==> config.mk <==
export PLATFORM = asap7
export DESIGN_NAME = alu_share_arbiter
export DESIGN_NICKNAME = d
export VERILOG_FILES = /design/src/rtl/alu_ctrl_pkg.sv /design/src/rtl/alu8.sv /design/src/rtl/rr_arb2.sv /design/src/rtl/alu_share_arbiter.sv
export SDC_FILE = /design/constraint.sdc
export NUM_CORES = 1
export LEC_CHECK = 0
export ABC_AREA = 1
export ABC_CLOCK_PERIOD_IN_PS = 940
export BUFFER_PORTS_ARGS = -buffer_cell BUFx4_ASAP7_75t_R
export CORE_MARGIN = 2
export CORE_UTILIZATION = 30
export CORNER = TC
export CTS_CLUSTER_DIAMETER = 30
export DETAILED_ROUTE_END_ITERATION = 6
export MAX_ROUTING_LAYER = M5
export PLACE_DENSITY = 0.49
export SLEW_MARGIN = 20
export SYNTH_ARGS = -nofsm -noshare
export SYNTH_HDL_FRONTEND = slang
export SYNTH_SLANG_ARGS = --single-unit
==> constraint.sdc <==
# times in ps, capacitances in fF
create_clock -name clk -period 940 [get_ports clk]
set_clock_uncertainty 5 [all_clocks]
set_input_delay 188 -clock clk [delete_from_list [all_inputs] [get_ports clk]]
set_output_delay 188 -clock clk [all_outputs]
set_load 1 [all_outputs]
==> src/rtl/alu_ctrl_pkg.sv <==
// alu_ctrl_pkg: opcodes, flag indices and the request bundle for the shared ALU
package alu_ctrl_pkg;

    localparam logic [3:0] OP_ADD = 4'h0;
    localparam logic [3:0] OP_SUB = 4'h1;
    localparam logic [3:0] OP_INC = 4'h2;
    localparam logic [3:0] OP_DEC = 4'h3;
    localparam logic [3:0] OP_ADC = 4'h4;
    localparam logic [3:0] OP_SBB = 4'h5;
    localparam logic [3:0] OP_CMP = 4'h6;
    localparam logic [3:0] OP_OR  = 4'h7;
    localparam logic [3:0] OP_AND = 4'h8;
    localparam logic [3:0] OP_NOT = 4'h9;
    localparam logic [3:0] OP_XOR = 4'hA;
    localparam logic [3:0] OP_SHL = 4'hB;
    localparam logic [3:0] OP_SHR = 4'hC;
    localparam logic [3:0] OP_ASR = 4'hD;
    localparam logic [3:0] OP_ROL = 4'hE;
    localparam logic [3:0] OP_ROR = 4'hF;

    localparam int FLAG_V = 3;
    localparam int FLAG_Z = 2;
    localparam int FLAG_N = 1;
    localparam int FLAG_C = 0;

    localparam logic [3:0] LOGIC_OP_MIN = 4'b0111;

    typedef struct packed {
        logic       mode;
        logic [3:0] op;
        logic [7:0] a;
        logic [7:0] b;
        logic       use_carry;
    } alu_req_t;

endpackage

==> src/rtl/alu8.sv <==
// alu8: 8-bit combinational ALU with {V,Z,N,C} flags and mode/op legality check
module alu8
    import alu_ctrl_pkg::*;
(
    input  logic       mode,
    input  logic [3:0] op,
    input  logic [7:0] a,
    input  logic [7:0] b,
    input  logic       cin,
    output logic [7:0] f,
    output logic [3:0] flags,
    output logic       err
);

    logic [8:0] sum;
    logic       c;
    logic       v;

    // result in sum[7:0]; sum[8] is carry for adds and borrow for subtracts
    always_comb begin
        sum = '0;
        c   = 1'b0;
        v   = 1'b0;
        case (op)
            OP_ADD: begin sum = {1'b0, a} + {1'b0, b}; c = sum[8]; v = ~(a[7] ^ b[7]) & (sum[7] ^ a[7]); end
            OP_SUB: begin sum = {1'b0, a} - {1'b0, b}; c = sum[8]; v = (a[7] ^ b[7]) & (sum[7] ^ a[7]); end
            OP_INC: begin sum = {1'b0, a} + 9'd1; c = sum[8]; v = (a == 8'h7F); end
            OP_DEC: begin sum = {1'b0, a} - 9'd1; c = sum[8]; v = (a == 8'h80); end
            OP_ADC: begin sum = {1'b0, a} + {1'b0, b} + {8'd0, cin}; c = sum[8]; v = ~(a[7] ^ b[7]) & (sum[7] ^ a[7]); end
            OP_SBB: begin sum = {1'b0, a} - {1'b0, b} - {8'd0, cin}; c = sum[8]; v = (a[7] ^ b[7]) & (sum[7] ^ a[7]); end
            OP_CMP: begin sum = {1'b0, a} - {1'b0, b}; c = (a > b); v = (a[7] ^ b[7]) & (sum[7] ^ a[7]); end
            OP_OR:  sum = {1'b0, a | b};
            OP_AND: sum = {1'b0, a & b};
            OP_NOT: sum = {1'b0, ~a};
            OP_XOR: sum = {1'b0, a ^ b};
            OP_SHL: begin sum = {1'b0, a[6:0], 1'b0}; c = a[7]; end
            OP_SHR: begin sum = {2'b00, a[7:1]}; c = a[0]; end
            OP_ASR: begin sum = {1'b0, a[7], a[7:1]}; c = a[0]; end
            OP_ROL: begin sum = {1'b0, a[6:0], a[7]}; c = a[7]; end
            OP_ROR: begin sum = {1'b0, a[0], a[7:1]}; c = a[0]; end
            default: ;
        endcase
        f             = sum[7:0];
        flags[FLAG_V] = v;
        flags[FLAG_Z] = (sum[7:0] == 8'h00);
        flags[FLAG_N] = sum[7];
        flags[FLAG_C] = c;
        err           = mode ? (op < LOGIC_OP_MIN) : (op >= LOGIC_OP_MIN);
    end

endmodule

==> src/rtl/rr_arb2.sv <==
// rr_arb2: two-way arbiter, round-robin or fixed priority, remembering the last winner
module rr_arb2 #(
    parameter int RR_EN = 1
) (
    input  logic       clk,
    input  logic       rst_n,
    input  logic [1:0] valid,
    input  logic       enable,
    output logic       gnt_vld,
    output logic       gnt_id
);

    logic last_grant;

    // on contention the requester that did not win last time goes first
    always_comb begin
        gnt_vld = enable & (valid[0] | valid[1]);
        gnt_id  = (&valid) ? ((RR_EN != 0) ? ~last_grant : 1'b0) : valid[1];
    end

    // resets to 1 so requester 0 wins the first contention
    always_ff @(posedge clk or negedge rst_n) begin
        if (!rst_n)
            last_grant <= 1'b1;
        else if (gnt_vld)
            last_grant <= gnt_id;
    end

endmodule

==> src/rtl/alu_share_arbiter.sv <==
// alu_share_arbiter: shares one ALU between two requesters with per-requester carry and a 1-deep response slot
module alu_share_arbiter
    import alu_ctrl_pkg::*;
#(
    parameter int DATA_W = 8,
    parameter int RR_EN  = 1
) (
    input  logic              clk,
    input  logic              rst_n,
    input  logic              req0_valid,
    output logic              req0_ready,
    input  logic              req0_mode,
    input  logic [3:0]        req0_op,
    input  logic [DATA_W-1:0] req0_a,
    input  logic [DATA_W-1:0] req0_b,
    input  logic              req0_use_carry,
    input  logic              req1_valid,
    output logic              req1_ready,
    input  logic              req1_mode,
    input  logic [3:0]        req1_op,
    input  logic [DATA_W-1:0] req1_a,
    input  logic [DATA_W-1:0] req1_b,
    input  logic              req1_use_carry,
    output logic              rsp_valid,
    input  logic              rsp_ready,
    output logic              rsp_id,
    output logic [DATA_W-1:0] rsp_f,
    output logic [3:0]        rsp_flags,
    output logic              rsp_err
);

    logic              slot_free;
    logic              gnt_vld;
    logic              gnt_id;
    alu_req_t          sel;
    logic              alu_cin;
    logic [DATA_W-1:0] alu_f;
    logic [3:0]        alu_flags;
    logic              alu_err;
    logic [1:0]        carry_q;

    rr_arb2 #(.RR_EN(RR_EN)) u_arb (
        .clk     (clk),
        .rst_n   (rst_n),
        .valid   ({req1_valid, req0_valid}),
        .enable  (slot_free & rst_n),
        .gnt_vld (gnt_vld),
        .gnt_id  (gnt_id)
    );

    alu8 u_alu (
        .mode  (sel.mode),
        .op    (sel.op),
        .a     (sel.a),
        .b     (sel.b),
        .cin   (alu_cin),
        .f     (alu_f),
        .flags (alu_flags),
        .err   (alu_err)
    );

    // granted requester steers the ALU; idle cycles present all-zero inputs
    always_comb begin
        slot_free  = !rsp_valid | rsp_ready;
        req0_ready = gnt_vld & ~gnt_id;
        req1_ready = gnt_vld & gnt_id;
        sel        = !gnt_vld ? '0 :
                     gnt_id   ? {req1_mode, req1_op, req1_a, req1_b, req1_use_carry} :
                                {req0_mode, req0_op, req0_a, req0_b, req0_use_carry};
        alu_cin    = sel.use_carry & carry_q[gnt_id];
    end

    // response slot: reload on accept (even while draining), clear on consume alone
    always_ff @(posedge clk or negedge rst_n) begin
        if (!rst_n) begin
            rsp_valid <= 1'b0;
            rsp_id    <= 1'b0;
            rsp_f     <= '0;
            rsp_flags <= '0;
            rsp_err   <= 1'b0;
        end else if (gnt_vld) begin
            rsp_valid <= 1'b1;
            rsp_id    <= gnt_id;
            rsp_f     <= alu_err ? '0 : alu_f;
            rsp_flags <= alu_err ? '0 : alu_flags;
            rsp_err   <= alu_err;
        end else if (rsp_ready) begin
            rsp_valid <= 1'b0;
        end
    end

    // each requester's carry follows only its own legal arithmetic ops
    always_ff @(posedge clk or negedge rst_n) begin
        if (!rst_n)
            carry_q <= '0;
        else if (gnt_vld & !alu_err & !sel.mode)
            carry_q[gnt_id] <= alu_flags[FLAG_C];
    end

endmodule

==> flow_summary.ini <==
[synth]
synth.distinct_cells = 43
ys_ff_latch = 17
synth_warnings = 1
synth_top_area_share_pct = 15.8
synth_seq_area_share_pct = 10.5
synth_area_leader_cell = NAND2x1
synthArstFlopShare_pct = 100
ys_top_cells_by_area = NAND2x1 16%, NOR2x1 13%, DFFASRHQNx1 10%
ys.flop_type = DFFASRHQNx1
syn_area_um2 = 61.4
syn_area_per_cell_um2 = 0.104
syn-instance-count = 591

[floorplan]
start_util_pct = 30.7
die_x_um = 18.3
dieArea_um2 = 335
row_count = 52
core_um2 = 200
io_pins = 66
die_h_um = 18.3

[drt]
m2_length_um = 681
via_count = 4965
m3RoutedLength_um = 815
via_per_inst = 6.41
firstDrtPassIters = 4
drc_errors = 0
wl_per_cell_um = 2.15
drt-initial-drc-count = 56
routed.top_layer = M5
ant_nets = 0
dr_wl_m4_um = 130
drt_wl_total_um = 1670

[clock_tree]
cts_sinks = 17
clk_latency_ps = 52
cts_htree_levels = 1
ctsResizeCount = 0
cts-root-buf = BUFx4
ctsLongestPathBuffers = 2
numCtsBuffers = 3
cts_tree = built
postCtsSetupRepairBufs = 0
cts.clk_slew.worst_paths_ps = 22
ctsHoldBuffers = 0

[timing]
rsz0062_at_grt = no
maxSlewHeadroom_pct = 53.8
fmax_mhz = 1220
period_share_pct = 87.3
drv_slew = 0
timing.hold.ws_ps = 52.5
report.final.hold_viol_count = 0
layout_min_cycle_time_ps = 821
worst_pin_slew_ps = 148
tns_ps = 0
setup_viol = 0

[global_routing]
grtUsageTotal_pct = 7.75
grt_pass1_wl_um = 2600
grt_overflow = 0
grt_pass1_vias = 4686
grt_max_degree = 19

[setup_path]
regToRegStartpoint = rsp_valid
reg2reg_slack_ps = 217
critPathLaunchType = input pin
end_kind = flip-flop
reg2regPathDepth = 21
critical_path.slowest_cell = FAx1
r2r_end = rsp_flags[3]
crit_end = rsp_flags[3]
startpoint = rst_n
path_cells = BUFx4, OAI21x1, INVx1, NAND2x1, AOI21x1, NAND2x2, INVx1, FAx1, FAx1, INVx1, FAx1, INVx1, NOR3x2, NAND2x1, NOR2x1, AOI21x1, OAI21x1, NAND3x1, NAND2x1, OAI21x1, OAI21x1, NAND2x2
cp.arrival_ps = 851
critPathMaxFanout = 18
cp_data_required_time_ps = 970
slowest_delay_ps = 98
path_class = in -> reg

[power_and_ir_drop]
combPwrFrac_pct = 72.4
p_int_mw = 0.0791
ir_drop_mv = 0.661
seq_power_share_pct = 16.5
p_sw_share_pct = 50.7
p_switching_mw = 0.0813
p_per_area_nw_per_um2 = 2230
p_leak_nw = 57.9
clockPowerShare_pct = 11.0

[hold_path]
hp-class = reg -> reg

[place]
portBuffers = 65
dp.cells = 771
placed_area_um2 = 71.3
globalplace.congestion = 0.647
post-dp-hpwl_um = 1490

[final_layout]
fin_cells = 775
layout-drive-gt1-share_pct = 23.7
final_area_um2 = 71.8
n_fill_cell = 1050
layout_common_cells = 111 x NAND2x1, 90 x INVx1, 89 x NOR2x1, 68 x BUFx4, 53 x OAI21x1
area_growth_pct = 16.9
regArea_um2 = 6.44
nNetsFinal = 726
layout_commonest_cell = NAND2x1
num_antenna_cells = 0
post-route-util_pct = 35.9
multi_input_area_um2 = 48.9

[job]
drv_cap = 0

[outcome]
status = completed
==> cells in the mapped netlist (all sizes together) (2+ instances only) <==
master       n
AO32         2
NAND2      121
NAND3       10
INV        105
OR3          9
XNOR2        3
AND3        15
AND4         3
AOI211       2
AOI21       41
AO21        19
AO22         4
AOI22        4
DFFASRHQN   17
AND2        21
OA21        11
NOR2        95
NOR3         8
OAI21       53
BUF         12
OAI22       11
XOR2        11
FA           5
==> logic make-up after synthesis <==
| family | share of synthesized area, % |
|---|---|
| AO/OA/AOI/OAI | 28.9 |
| flip-flops | 10.5 |
| AND/OR/NAND/NOR | 45.1 |
| adder cells (fa/ha/maj) | 1.88 |
| other | 0.0712 |
| buffers and inverters | 9.83 |
| XOR/XNOR | 3.68 |
==> worst max-delay path: cells and delay by family <==
| family | cells | cell delay (ps) |
|---|---|---|
| fa+ha+maj | 3 | 164 |
| simple gates | 8 | 217 |
| buf+inv | 5 | 147 |
| compound gates | 6 | 125 |
==> stage by stage <==
step | power, mW | worst slack [ps]
detailed placement | 0.144 | 58.0
global route | 0.168 | 77.4
CTS | 0.161 | 115
floorplan | 0.118 | 169
global placement | 0.143 | 71.3
finish | 0.160 | 119
==> power by group through the flow <==
stage | combinational, mW | clock (mW) | sequential, mW
after floorplan | 0.0916 | 0 | 0.0266
after global placement | 0.116 | 0 | 0.0270
after detailed placement | 0.117 | 0 | 0.0271
after CTS | 0.117 | 0.0178 | 0.0266
after global routing | 0.122 | 0.0184 | 0.0269
final | 0.116 | 0.0177 | 0.0265
==> per-layer routing <==
layer  global-route usage, %  vias up
M2                      13.7     2714
M5                      1.01        0
M4                      1.69       33
M3                      12.3      200
M6                         -        0
M1                         -     2018
M7                         -        -
==> how the worst min path moves through the flow <==
stage	start	endpoint	cells past startpoint
6_report	rsp_f[0]	rsp_f[0]	1
2_1_floorplan	rsp_f[0]	rsp_f[0]	1
5_1_grt	rsp_f[0]	rsp_f[0]	1
3_5_place_dp	rsp_f[0]	rsp_f[0]	1
3_3_place_gp	rsp_f[0]	rsp_f[0]	1
4_1_cts	rsp_f[0]	rsp_f[0]	1
==> registers in the layout, indices dropped and copies added, names as in the netlist <==
name	count
u_arb.last_grant	1
rsp_err	1
carry_q	2
rsp_flags	4
rsp_id	1
rsp_f	7
rsp_valid	1
==> final cells by class <==
cell class | count | share of cell area, %
flip-flops and latches | 17 | 8.98
clock buffers | 4 | 0.711
repair buffers | 72 | 10.2
tie cells | 17 | 1.04
inverters | 105 | 6.74
well taps | 104 | 4.23
multi-input cells | 456 | 68.1
Note: power is estimated with default switching activity, not from simulation.
